`config.mk`:
```
export PLATFORM = ihp-sg13g2
export DESIGN_NAME = uart_word_transmitter
export DESIGN_NICKNAME = d
export VERILOG_FILES = /design/src/rtl/uart_word_transmitter.sv
export SDC_FILE = /design/constraint.sdc
export NUM_CORES = 1
export LEC_CHECK = 0
export BUFFER_PORTS_ARGS = -buffer_cell sg13g2_buf_1
export CAP_MARGIN = 20
export CORE_MARGIN = 20
export CORE_UTILIZATION = 45
export DETAILED_ROUTE_END_ITERATION = 16
export PLACE_DENSITY = 0.69
export SLEW_MARGIN = 20
export SYNTH_ARGS = -nofsm -noshare
export SYNTH_HDL_FRONTEND = slang
export SYNTH_SLANG_ARGS = --single-unit
```
`constraint.sdc`:
```
create_clock -name clock -period 1.55 [get_ports clock]
set_input_delay 0.155 -clock clock [delete_from_list [all_inputs] [get_ports clock]]
set_output_delay 0.155 -clock clock [all_outputs]
set_load 0.1 [all_outputs]
```
`src/rtl/uart_word_transmitter.sv`:
```
// -----------------------------------------------------------------------------
// uart_word_transmitter
//
// Serialises a NUM_BYTES-wide word as back-to-back UART byte frames on one TX
// line. Each frame is: start bit (0), 8 data bits LSB first, an optional parity
// bit, and STOP_BITS stop bits (1). Byte 0 (data_to_send[7:0]) goes first.
// An internal baud counter holds every bit for CLOCK_DIVIDER clock cycles, so
// the block runs directly on the system clock.
//
// The word is latched on accept, so the source may change data_to_send while
// the word is in flight. A request while busy is ignored, not queued.
//
// Optional feature:
//   `define UART_WORD_TX_PARITY_EN  -> a PARITY bit follows bit 7 of every byte,
//                                      value ^byte ^ PARITY_ODD.
//   undefined (default)             -> no parity state, PARITY_ODD is ignored.
//
// Parameters:
//   CLOCK_DIVIDER  clock cycles per UART bit (>= 2)
//   NUM_BYTES      bytes per word (>= 1)
//   STOP_BITS      stop bits per byte frame (1 or 2)
//   PARITY_ODD     0 = even parity, 1 = odd parity (parity builds only)
//
// Ports:
//   clock                      in   system clock, all logic on posedge
//   reset                      in   synchronous, active-high
//   initiate_send_signal_uart  in   request to send data_to_send
//   data_to_send               in   word to transmit, sampled on accept
//   ready                      out  idle; a request this cycle is accepted
//   busy                       out  word in flight (always ~ready)
//   uart_tx                    out  serial line, idle high
//   is_uart_send_finished      out  1-cycle pulse in the first idle cycle after
//                                   the last stop bit of a word
// -----------------------------------------------------------------------------
module uart_word_transmitter #(
  parameter int CLOCK_DIVIDER = 64,
  parameter int NUM_BYTES     = 4,
  parameter int STOP_BITS     = 1,
  parameter bit PARITY_ODD    = 1'b0
) (
  input  logic                   clock,
  input  logic                   reset,
  input  logic                   initiate_send_signal_uart,
  input  logic [8*NUM_BYTES-1:0] data_to_send,
  output logic                   ready,
  output logic                   busy,
  output logic                   uart_tx,
  output logic                   is_uart_send_finished
);

  localparam int WORD_W = 8 * NUM_BYTES;
  localparam int BAUD_W = (CLOCK_DIVIDER > 1) ? $clog2(CLOCK_DIVIDER) : 1;
  localparam int BYTE_W = (NUM_BYTES > 1) ? $clog2(NUM_BYTES) : 1;

  localparam logic [BAUD_W-1:0] BAUD_LAST = BAUD_W'(CLOCK_DIVIDER - 1);
  localparam logic [BYTE_W-1:0] BYTE_LAST = BYTE_W'(NUM_BYTES - 1);
  localparam logic [2:0]        BIT_LAST  = 3'd7;
  // The bit counter is reused to count stop bits inside STOP.
  localparam logic [2:0]        STOP_LAST = 3'(STOP_BITS - 1);

  typedef enum logic [2:0] {
    ST_IDLE   = 3'd0,
    ST_START  = 3'd1,
    ST_DATA   = 3'd2,
    ST_STOP   = 3'd3
`ifdef UART_WORD_TX_PARITY_EN
    ,
    ST_PARITY = 3'd4
`endif
  } state_t;

  // ---------------------------------------------------------------------------
  // Helpers
  // ---------------------------------------------------------------------------

  // Parity bit for one byte; even parity unless PARITY_ODD is set.
  function automatic logic parity_bit(input logic [7:0] byte_val);
    return (^byte_val) ^ PARITY_ODD;
  endfunction

  // Pick byte idx out of the latched word (byte 0 = bits [7:0]).
  function automatic logic [7:0] select_byte(input logic [WORD_W-1:0] word_val,
                                             input logic [BYTE_W-1:0] idx);
    logic [7:0] sel;
    sel = 8'h00;
    for (int i = 0; i < NUM_BYTES; i++) begin
      if (idx == BYTE_W'(i)) begin
        sel = word_val[8*i +: 8];
      end
    end
    return sel;
  endfunction

  // ---------------------------------------------------------------------------
  // Registers and combinational next values
  // ---------------------------------------------------------------------------
  state_t              state_r;
  state_t              state_next_s;
  logic [BAUD_W-1:0]   baud_cnt_r;
  logic [BAUD_W-1:0]   baud_next_s;
  logic [2:0]          bit_cnt_r;
  logic [2:0]          bit_next_s;
  logic [BYTE_W-1:0]   byte_cnt_r;
  logic [BYTE_W-1:0]   byte_next_s;
  logic [WORD_W-1:0]   word_r;
  logic [WORD_W-1:0]   word_next_s;

  logic                tx_r;
  logic                tx_next_s;
  logic                ready_r;
  logic                busy_r;
  logic                finish_r;

  logic                accept_s;
  logic                baud_wrap_s;
  logic                last_byte_s;
  logic [7:0]          next_byte_s;

  assign accept_s    = initiate_send_signal_uart && ready_r;
  assign baud_wrap_s = (baud_cnt_r == BAUD_LAST);
  assign last_byte_s = (byte_cnt_r == BYTE_LAST);

  // FSM state register.
  always_ff @(posedge clock) begin
    if (reset) begin
      state_r <= ST_IDLE;
    end else begin
      state_r <= state_next_s;
    end
  end

  // FSM next-state logic; every non-idle state lasts whole baud periods.
  always_comb begin
    state_next_s = state_r;
    case (state_r)
      ST_IDLE: begin
        if (accept_s) begin
          state_next_s = ST_START;
        end else begin
          state_next_s = ST_IDLE;
        end
      end
      ST_START: begin
        if (baud_wrap_s) begin
          state_next_s = ST_DATA;
        end else begin
          state_next_s = ST_START;
        end
      end
      ST_DATA: begin
        if (baud_wrap_s && (bit_cnt_r == BIT_LAST)) begin
`ifdef UART_WORD_TX_PARITY_EN
          state_next_s = ST_PARITY;
`else
          state_next_s = ST_STOP;
`endif
        end else begin
          state_next_s = ST_DATA;
        end
      end
`ifdef UART_WORD_TX_PARITY_EN
      ST_PARITY: begin
        if (baud_wrap_s) begin
          state_next_s = ST_STOP;
        end else begin
          state_next_s = ST_PARITY;
        end
      end
`endif
      ST_STOP: begin
        // Last stop bit of a byte: the next start bit follows with no gap.
        if (baud_wrap_s && (bit_cnt_r == STOP_LAST)) begin
          if (last_byte_s) begin
            state_next_s = ST_IDLE;
          end else begin
            state_next_s = ST_START;
          end
        end else begin
          state_next_s = ST_STOP;
        end
      end
      default: begin
        state_next_s = ST_IDLE;
      end
    endcase
  end

  // Next values of the baud/bit/byte counters and the latched word.
  always_comb begin
    baud_next_s = baud_cnt_r;
    bit_next_s  = bit_cnt_r;
    byte_next_s = byte_cnt_r;
    word_next_s = word_r;
    if (state_r == ST_IDLE) begin
      baud_next_s = '0;
      bit_next_s  = 3'd0;
      byte_next_s = '0;
      if (accept_s) begin
        word_next_s = data_to_send;
      end else begin
        word_next_s = word_r;
      end
    end else begin
      if (baud_wrap_s) begin
        baud_next_s = '0;
      end else begin
        baud_next_s = baud_cnt_r + 1'b1;
      end
      case (state_r)
        ST_DATA: begin
          if (baud_wrap_s) begin
            if (bit_cnt_r == BIT_LAST) begin
              bit_next_s = 3'd0;
            end else begin
              bit_next_s = bit_cnt_r + 3'd1;
            end
          end else begin
            bit_next_s = bit_cnt_r;
          end
        end
        ST_STOP: begin
          if (baud_wrap_s) begin
            if (bit_cnt_r == STOP_LAST) begin
              bit_next_s = 3'd0;
              if (last_byte_s) begin
                byte_next_s = '0;
              end else begin
                byte_next_s = byte_cnt_r + 1'b1;
              end
            end else begin
              bit_next_s = bit_cnt_r + 3'd1;
            end
          end else begin
            bit_next_s = bit_cnt_r;
          end
        end
        default: begin
          // START and PARITY never use the bit counter.
          bit_next_s = 3'd0;
        end
      endcase
    end
  end

  // Counter and word registers.
  always_ff @(posedge clock) begin
    if (reset) begin
      baud_cnt_r <= '0;
      bit_cnt_r  <= 3'd0;
      byte_cnt_r <= '0;
      word_r     <= '0;
    end else begin
      baud_cnt_r <= baud_next_s;
      bit_cnt_r  <= bit_next_s;
      byte_cnt_r <= byte_next_s;
      word_r     <= word_next_s;
    end
  end

  // FSM output decode. It looks at the next state and next counters so the
  // registered line changes together with the state (start bit in the cycle
  // right after accept).
  always_comb begin
    next_byte_s = select_byte(word_next_s, byte_next_s);
    tx_next_s   = 1'b1;
    case (state_next_s)
      ST_IDLE:   tx_next_s = 1'b1;
      ST_START:  tx_next_s = 1'b0;
      ST_DATA:   tx_next_s = next_byte_s[bit_next_s];
`ifdef UART_WORD_TX_PARITY_EN
      ST_PARITY: tx_next_s = parity_bit(next_byte_s);
`endif
      ST_STOP:   tx_next_s = 1'b1;
      default:   tx_next_s = 1'b1;
    endcase
  end

  // Registered outputs; the finish pulse marks the step back into IDLE.
  always_ff @(posedge clock) begin
    if (reset) begin
      tx_r     <= 1'b1;
      ready_r  <= 1'b1;
      busy_r   <= 1'b0;
      finish_r <= 1'b0;
    end else begin
      tx_r     <= tx_next_s;
      ready_r  <= (state_next_s == ST_IDLE);
      busy_r   <= (state_next_s != ST_IDLE);
      finish_r <= (state_r != ST_IDLE) && (state_next_s == ST_IDLE);
    end
  end

  assign uart_tx               = tx_r;
  assign ready                 = ready_r;
  assign busy                  = busy_r;
  assign is_uart_send_finished = finish_r;

endmodule

```
==> results by group, run 1 <==
Placed design
  • GP Congestion: around 0.5
  • Placed Instances: between 300 and 400
  • # port buffers: 38
  • Post-DP Area: 5334 um^2
  • Detailed placement HPWL: roughly 6600 um

Detailed routing
  • Wl on Metal2: roughly 4700 um
  • Metal3 WL post-DR: 3438 um
  • Final WL: 8256 um
  • DRC viols: 0
  • Via-per-instance ratio: 5.308
  • Initial DRC Count: 70
  • Top routing layer in use: Metal4
  • Vias: 2065
  • Drt pass-1 iters: 4
  • Routed length per instance: around 21 um
  • Metal4 Wirelength: ~130 um
  • DRT antenna net count: 0

Floorplanning
  • Placement Rows: 26
  • Chip width: 141.2 um
  • I/O pin cnt: 39
  • Die height: 141.2 um
  • Initial Utilization: a little under half
  • Die area: between 15000 and 20000 um^2
  • Core area: 9907 um^2
  • Tap Count: 0

Timing
  • Fin. Hold Viols: 0
  • Worst hold slack: 0.08218 ns
  • Pins over their fanout limit: 0
  • Final worst path period share: 98.68%
  • Final setup fails: 0
  • Tightest Pin Transition: between 0.4 and 0.5 ns
  • Final Skew: 0.008942 ns
  • Period minus WS final: 1.530 ns
  • Fmax: 653.8 MHz
  • Setup total negative slack: 0 ns
  • Rel. slew slack: a little over 80%
  • RSZ-0062 raised after global routing: yes
  • Final slew viol count: 0

Run status
  • Status: finished clean

Global routing
  • Initial antenna violation count: 0
  • GRT Util Overall: about 6%
  • Pin count of the biggest net entering global routing: 9
  • First-pass GRT wire length: 13160 um
  • Vias in the first global route: about 2.2k
  • Remaining Overflow, GRT: 0

Logic synthesis
  • Yosys cell types: 30
  • Synthesized instance count: ~270
  • Leading cell type by number of instances after synthesis: nand2_1
  • Yosys top cell by area: dfrbpq_1
  • Yosys top cell area share: 52.05%
  • Warnings, synthesis: 1
  • Synth Flop Type: dfrbpq_1
  • Top post-synthesis cells by count: nand2_1, dfrbpq_1, a21oi_1
  • Synth Register Bits: 49
  • Synth top area cells: dfrbpq_1, nand2_1, mux2_1, a21oi_1, nor2_1
  • Mapped Avg Cell Area: 17.21 um^2
  • Post-Syn Area: 4612 um^2
  • Sequential-to-total area share from yosys stat: 52.05%

Flow run
  • Maxcap violations: 0

Final layout
  • Non-filler cells, final: roughly 400
  • # nets final: roughly 420
  • N_diodes: 0
  • Share of post-route cells with drive strength above 1: 7.198%
  • Finished Cell Area: approximately 5500 um^2
  • # fillers: between 500 and 600
  • Syn-to-layout area delta: 20.22%

Clock tree
  • Htree depth: 3
  • CTS Buf Count: 9
  • Clock Tree Root: buf_4
  • Clock Path Buffers: 2
  • Clock Sinks: just under 50
  • TritonCTS clock tree: built
  • CTS clk-pin slew, worst paths: about 0.060 ns
  • Clock latency on the worst-skew pair: around 0.24 ns

Worst setup path
  • Startpoint Class: flip-flop
  • Worst-path fanout max: 7
  • WP data arrival: 1.64 ns
  • WS Path Type: reg -> reg
  • Critical Path RT: 1.66 ns
  • CP Capture Type: flip-flop

Power and ir drop
  • Total power: approximately 2.6 mW
  • Power Density: 461.3 nW/um^2
  • Maximum vdd drop: 0.004604 V
  • Leak pwr: 289.9 nW

Worst hold path
  • Tightest Hold Check Type: in -> reg
-- per-stage QoR --
stage | setup WS [ns] | utilization, %
CTS | 0.008709 | 55.57
floorplan | 0.009141 | -
global placement | 0.02735 | 53.85
detailed placement | -0.008132 | 53.85
finish | 0.02047 | 55.97
global route | -0.1003 | 55.97
-- layout by cell type (no fill, tap or decap), types with 2 or more instances in the layout --
cell type	count
a21oi_1	28
a221oi_1	7
a22oi_1	4
and2_1	2
buf_1	69
buf_2	2
buf_4	9
buf_8	2
dfrbpq_1	44
dfrbpq_2	5
inv_1	14
mux2_1	20
nand2_1	57
nand3_1	4
nand3b_1	2
nand4_1	5
nor2_1	17
nor2_2	2
nor2b_1	13
nor3_2	2
nor4_1	2
o21ai_1	10
or2_1	4
or2_2	2
tiehi	49
xnor2_1	5
xor2_1	2
-- cells by family after synthesis --
| group | share of synthesized area (%) |
|---|---|
| muxes | 9.088 |
| other | 0.1574 |
| AOI/OAI and AO/OA | 10.62 |
| and+or+nand+nor | 21.40 |
| DFF | 52.05 |
| xor gates and xnor gates | 2.203 |
| buffers and inverters | 4.485 |
-- registers in the layout, summed over array words and instances (netlist names) --
name / flops
word_r: 32
baud_cnt_r: 6
bit_cnt_r: 3
byte_cnt_r: 2
state_r: 2
busy: 1
is_uart_send_finished: 1
ready: 1
uart_tx: 1
-- cell type report --
type	count	area (um^2)	share of cell area, %
inverter	7	38.10	0.6872
clock inverter	7	38.10	0.6872
timing repair buffer	73	566.1	10.21
tie	49	355.6	6.414
sequential	49	2410	43.46
clock buffer	9	130.6	2.356
multi-input combinational	195	2007	36.19
-- worst paths after layout --
check	from	end	slack, ns	depth (start not counted)
max reg2reg	baud_cnt_r[3]$_SDFF_PP0_	uart_tx$_SDFF_PP1_	0.02	9
min	data_to_send[2]	word_r[2]$_SDFF_PP0_	0.08	3
min reg2reg	word_r[9]$_SDFF_PP0_	word_r[9]$_SDFF_PP0_	0.30	2
max	baud_cnt_r[3]$_SDFF_PP0_	uart_tx$_SDFF_PP1_	0.02	9
-- metal layers --
metal,vias to the layer above,track usage (%)
Metal5,-,0
Metal4,0,0
Metal3,27,9.222
Metal2,892,15.26
Metal1,1146,-
-- timing repair --
action	4_1_cts	5_1_grt
resized for setup	1	6
hold buffers	0	0
setup endpoints to repair	1	1
endpoints found under the hold margin	0	0
pin swaps	1	5
setup buffers	0	2
-- critical path: stages (launching register included) --
cell and delay, ns:
dfrbpq_2 0.19, nand4_1 0.10, buf_2 0.13, or2_1 0.17
or4_1 0.22, o21ai_1 0.13, a22oi_1 0.13, a221oi_1 0.19
nor4_2 0.06, a22oi_1 0.08
-- power by group --
group          switching [mW]  internal, mW
Combinational           0.136        0.0970
Clock                   0.294         0.228
Sequential             0.0206          1.78
(Power assumes the default switching activity.)
==> run 2, diff against run 1 <==
- CELL_PAD_IN_SITES_DETAIL_PLACEMENT: unset -> 0
- CELL_PAD_IN_SITES_GLOBAL_PLACEMENT: unset -> 1
- CORE_UTILIZATION: 45 -> 41
- PLACE_DENSITY: 0.69 -> 0.77
==> run 2 against run 1 <==
Effect of this change:
- combinational power is essentially flat
- register-to-register slack gained 0.03 ns
- global-route usage shrank 0.27 points
- first-iteration DRC count grew 43%
- flip-flop and latch count is the same
==> results by group, run 2 (synthesis gave the netlist of run 1 again) <==
Run status
  • Status: finished clean

Placed design
  • Detailed placement HPWL: 6826 um
  • Placed Instances: 375
  • GP Congestion: 0.4949
  • # port buffers: 38
  • Post-DP Area: between 5000 and 6000 um^2

Worst hold path
  • Tightest Hold Check Type: in -> reg

Timing
  • Fin. Hold Viols: 0
  • Rel. slew slack: 83.07%
  • Final setup fails: 0
  • Fmax: 666.0 MHz
  • RSZ-0062 raised after global routing: yes
  • Final slew viol count: 0
  • Final worst path period share: 96.87%
  • Tightest Pin Transition: 0.4246 ns
  • Pins over their fanout limit: 0
  • Final Skew: 0.007410 ns
  • Period minus WS final: 1.501 ns

Floorplanning
  • Core area: between 10000 and 15000 um^2
  • Initial Utilization: 42.79%
  • Tap Count: 0
  • Placement Rows: 27
  • Die height: 146.1 um
  • I/O pin cnt: 39
  • Chip width: roughly 150 um
  • Die area: 21330 um^2

Worst setup path
  • Worst Path Buf+Inv: 2
  • Worst-path fanout max: 6
  • WS Path Type: reg -> reg
  • CP max stage delay: 0.19 ns
  • WP data arrival: 1.62 ns
  • CP Capture Type: flip-flop
  • Crit path max-delay family: simple AND/OR/NAND/NOR gates
  • CP cell instances: nand4_1 > buf_4 > or2_1 > or4_1 > o21ai_1 > buf_1 > nand2_1 > a221oi_1 > nor4_2 > a22oi_1
  • Worst path slowest cell: dfrbpq_1
  • Startpoint Class: flip-flop
  • Critical Path RT: between 1.5 and 2 ns

Global routing
  • Initial antenna violation count: 0
  • Remaining Overflow, GRT: 0
  • Pin count of the biggest net entering global routing: 9
  • Vias in the first global route: between 2k and 2.5k
  • GRT Util Overall: 5.665%
  • First-pass GRT wire length: approximately 13000 um

Power and ir drop
  • Maximum vdd drop: 0.004553 V
  • Power Density: 456.2 nW/um^2
  • Leak pwr: around 340 nW

Clock tree
  • Htree depth: 3
  • Clock Sinks: 49
  • CTS clk-pin slew, worst paths: roughly 0.050 ns
  • Clock Path Buffers: 2
  • TritonCTS clock tree: built
  • Clock latency on the worst-skew pair: 0.24 ns
  • Clock Tree Root: buf_4
  • CTS Buf Count: 9

Final layout
  • Syn-to-layout area delta: 21.36%
  • # nets final: about 430
  • Most frequent cells in the layout: buf_1, nand2_1, tiehi
  • Commonest non-fill, non-tap cell in the layout: buf_1
  • Register area: 2406 um^2
  • # fillers: about 660
  • Share of post-route cells with drive strength above 1: 6.818%
  • Largest registers: word_r: 32 flops, baud_cnt_r: 6 flops, bit_cnt_r: 3 flops
  • N_diodes: 0
  • Finished Core Util: about half
  • Max reg flops: 32
  • Area of the multi-input gates: between 2000 and 2500 um^2
  • Top reg by flops: word_r
  • Non-filler cells, final: 396
  • Finished Cell Area: 5597 um^2

Detailed routing
  • DRC viols: 0
  • Drt pass-1 iters: 4
  • Final WL: 8448 um
  • Routed length per instance: 21.33 um
  • Via-per-instance ratio: slightly above 5
  • Initial DRC Count: 100
  • Vias: 2056
  • DRT antenna net count: 0

Flow run
  • Maxcap violations: 0
[run 2: path summary, 6_finish.rpt]
kind / startpoint / end / slack [ns] / cells after the start
min reg2reg: word_r[9]$_SDFF_PP0_ / word_r[9]$_SDFF_PP0_ / 0.30 / 2
min: data_to_send[26] / word_r[26]$_SDFF_PP0_ / 0.08 / 3
max: baud_cnt_r[3]$_SDFF_PP0_ / uart_tx$_SDFF_PP1_ / 0.05 / 10
max reg2reg: baud_cnt_r[3]$_SDFF_PP0_ / uart_tx$_SDFF_PP1_ / 0.05 / 10
[run 2: what timing repair did]
action                                 CTS  global route
pin swaps                                0             7
setup buffers                            0             5
setup endpoints to repair                1             1
endpoints found under the hold margin    0             0
hold buffers                             0             0
gates resized for setup                  1             5
[run 2: worst min-delay path, cell delays in order]
cell	delay [ns]
buf_1	0.05
nand2_1	0.03
a21oi_1	0.05
[run 2: cell type report]
type | count | share of cell area, %
clock buffers | 9 | 2.334
clock inverters | 7 | 0.6807
inverters | 7 | 0.6807
multi-input cells | 195 | 35.79
flip-flops and latches | 49 | 42.98
tie cells | 49 | 6.353
repair buffers | 80 | 11.18
[run 2: power by group]
| part | internal [mW] | switching, mW |
|---|---|---|
| Clock | 0.228 | 0.290 |
| Combinational | 0.0964 | 0.136 |
| Sequential | 1.78 | 0.0198 |
| Total | 2.11 | 0.446 |
[run 2: routing by layer]
layer	part of all wire (%)	wire, um	up-vias	track usage, %
Metal1	-	-	1159	-
Metal3	41	3480	20	8.429
Metal5	0	0	-	0
Metal2	58	4871	877	15.04
Metal4	1.1	96	0	0
[run 2: per-stage QoR]
step / TNS (ns) / hold slack (ns) / worst slack [ns] / power, mW
5_1_grt: -0.02486 / 0.05269 / -0.02486 / 2.650
4_1_cts: 0 / 0.06670 / 0.002825 / 2.574
3_3_place_gp: 0 / 0.2870 / 0.03683 / 2.056
3_5_place_dp: 0 / 0.2897 / 0.005756 / 2.058
6_report: 0 / 0.07887 / 0.04859 / 2.553
2_1_floorplan: 0 / 0.2253 / 0.009141 / 1.986
==> run 3, diff against run 2 <==
- CAP_MARGIN: 20 -> 5
- GPL_TIMING_DRIVEN: unset -> 0
- SLEW_MARGIN: 20 -> 10
==> run 3 against run 2 <==
Effect of this change:
- the run now ends with setup timing unresolved
- wire length is 2.6% higher
- clock-buffer cell count stayed put
- maximum frequency is 7.2% lower
- via count is 2.1% higher
- non-clock buffer count is 8 higher
- critical path depth is 1 higher
- sequential power hardly changed
- core utilization is 0.99 points higher
- worst setup slack worse by 0.12 ns
==> results by group, run 3 (synthesis gave the netlist of run 1 again) <==
Run status
  • Status: complete, but fails checks
  • Failing checks: setup timing

Global routing
  • Initial antenna violation count: 0
  • Vias in the first global route: 2297
  • Pin count of the biggest net entering global routing: 9
  • GRT Util Overall: under 10%
  • Remaining Overflow, GRT: 0
  • First-pass GRT wire length: 14180 um

Power and ir drop
  • Power Density: 447.0 nW/um^2
  • Maximum vdd drop: 0.006878 V
  • Sequential Power Share: 70.6%
  • Clock share of power: 20.1%
  • Total power: 2.550 mW
  • Sw Ratio: 17.29%
  • Leak pwr: 329.2 nW
  • Int Power: 2.109 mW
  • Switching power: 0.4409 mW
  • Combinational Power Share: 9.3%

Placed design
  • # port buffers: 38
  • Place WS: -0.2474 ns
  • Post-DP Area: 5331 um^2
  • GP Congestion: 0.4939
  • Detailed placement HPWL: 6747 um

Worst setup path
  • WS Path Type: reg -> reg
  • Worst-path fanout max: 6
  • CP cell instances: nand4_1 > buf_4 > nor3_2 > mux2_1 > buf_8 > buf_1 > mux2_1 > nor2_1 > o21ai_1 > nand4_1 > a22oi_1
  • Reg2Reg Setup Slack: -0.07 ns
  • CP Capture Type: flip-flop
  • CP max stage delay: 0.21 ns
  • Crit path max-delay family: simple AND/OR/NAND/NOR gates
  • Worst Path Buf+Inv: 3
  • Critical Path RT: 1.66 ns
  • Startpoint Class: flip-flop
  • WP data arrival: 1.72 ns
  • Worst path slowest cell: mux2_1

Detailed routing
  • Wl on Metal2: between 5000 and 6000 um
  • Final WL: between 8000 and 9000 um
  • DRC viols: 0
  • Metal3 WL post-DR: 3574 um
  • Vias: 2099
  • DRT antenna net count: 0
  • Top routing layer in use: Metal4
  • Drt pass-1 iters: 4
  • Initial DRC Count: 94
  • Via-per-instance ratio: 5.196
  • Metal4 Wirelength: roughly 68 um
  • Routed length per instance: around 21 um

Timing
  • Final Skew: ~0.0033 ns
  • Fmax: a little over 600 MHz
  • Period minus WS final: ~1.6 ns
  • Rel. slew slack: between 80% and 90%
  • Final slew viol count: 0
  • RSZ-0062 raised after global routing: yes
  • Fin. Hold Viols: 0
  • Tightest Pin Transition: 0.4198 ns
  • Setup total negative slack: -0.06826 ns
  • Final worst path period share: 104.4%
  • Final setup fails: 1
  • Pins over their fanout limit: 0
  • Final worst slack: -0.06826 ns

Clock tree
  • CTS Buf Count: 9
  • Clock latency on the worst-skew pair: ~0.24 ns
  • Clock Sinks: 49
  • TritonCTS clock tree: built
  • Htree depth: 3
  • Clock Tree Root: buf_4
  • CTS clk-pin slew, worst paths: 0.05 ns
  • Clock Path Buffers: 2
  • Cts hold-fix bufs: 0

Flow run
  • Maxcap violations: 0

Final layout
  • Largest registers: word_r: 32 flops, baud_cnt_r: 6 flops, bit_cnt_r: 3 flops
  • Most frequent cells in the layout: buf_1, nand2_1, tiehi
  • N_diodes: 0
  • Max reg flops: 32
  • Syn-to-layout area delta: 23.68%
  • Share of post-route cells with drive strength above 1: 8.663%
  • Finished Core Util: 52.93%
  • # nets final: 434
  • Commonest non-fill, non-tap cell in the layout: buf_1
  • Top reg by flops: word_r
  • Finished Cell Area: around 5700 um^2

Floorplanning
  • Placement Rows: 27
  • Initial Utilization: about 43%
  • Core area: 10780 um^2
  • Die height: 146.1 um
  • Die area: 21330 um^2
  • I/O pin cnt: 39
  • Tap Count: 0
  • Chip width: between 100 and 150 um

Worst hold path
  • Tightest Hold Check Type: in -> reg
## run 3: final timing paths
| kind | startpoint | to | depth (start not counted) |
|---|---|---|---|
| max reg2reg | baud_cnt_r[2]$_SDFF_PP0_ | uart_tx$_SDFF_PP1_ | 11 |
| min reg2reg | word_r[11]$_SDFF_PP0_ | word_r[11]$_SDFF_PP0_ | 2 |
| max | baud_cnt_r[2]$_SDFF_PP0_ | uart_tx$_SDFF_PP1_ | 11 |
| min | data_to_send[26] | word_r[26]$_SDFF_PP0_ | 3 |
## run 3: power by group through the flow
stage / Sequential, mW / Clock [mW] / Combinational (mW)
final: 1.80 / 0.511 / 0.237
after global routing: 1.80 / 0.584 / 0.265
after CTS: 1.80 / 0.536 / 0.237
after detailed placement: 1.83 / 0 / 0.233
after global placement: 1.82 / 0 / 0.225
after floorplan: 1.85 / 0 / 0.138
## run 3: worst reg2reg max path, stage by stage (launching register included)
cell      delay (ns)
dfrbpq_2        0.20
nand4_1         0.12
buf_4           0.11
nor3_2          0.11
mux2_1          0.21
buf_8           0.09
buf_1           0.07
mux2_1          0.13
nor2_1          0.04
o21ai_1         0.12
nand4_1         0.17
a22oi_1         0.11
## run 3: stage by stage
step,std cells,hold slack (ns)
after detailed placement,365,0.2890
after floorplan,316,0.2253
after global placement,354,0.2860
after global routing,404,0.06493
after CTS,397,0.06774
final,404,0.07587
## run 3: repair_timing
item	in CTS	in global routing
setup buffers	16	7
setup endpoints to repair	7	17
gates resized for setup	4	5
cloned	0	0
pin swaps	10	6
## run 3: cell type report
class | count | area [um^2]
Buffer | 16 | 186.9
Clock buffer | 9 | 130.6
Clock inverter | 7 | 38.10
Fill cell | 664 | 5073
Inverter | 7 | 38.10
Multi-Input combinational cell | 195 | 2009
Sequential cell | 49 | 2408
Tie cell | 49 | 355.6
Timing Repair Buffer | 72 | 538.9
## run 3: routing by layer
| metal | vias up | GRT usage, % |
|---|---|---|
| Metal3 | 12 | 8.642 |
| Metal5 | - | 0 |
| Metal2 | 917 | 15.73 |
| Metal4 | 0 | 0 |
| Metal1 | 1170 | - |
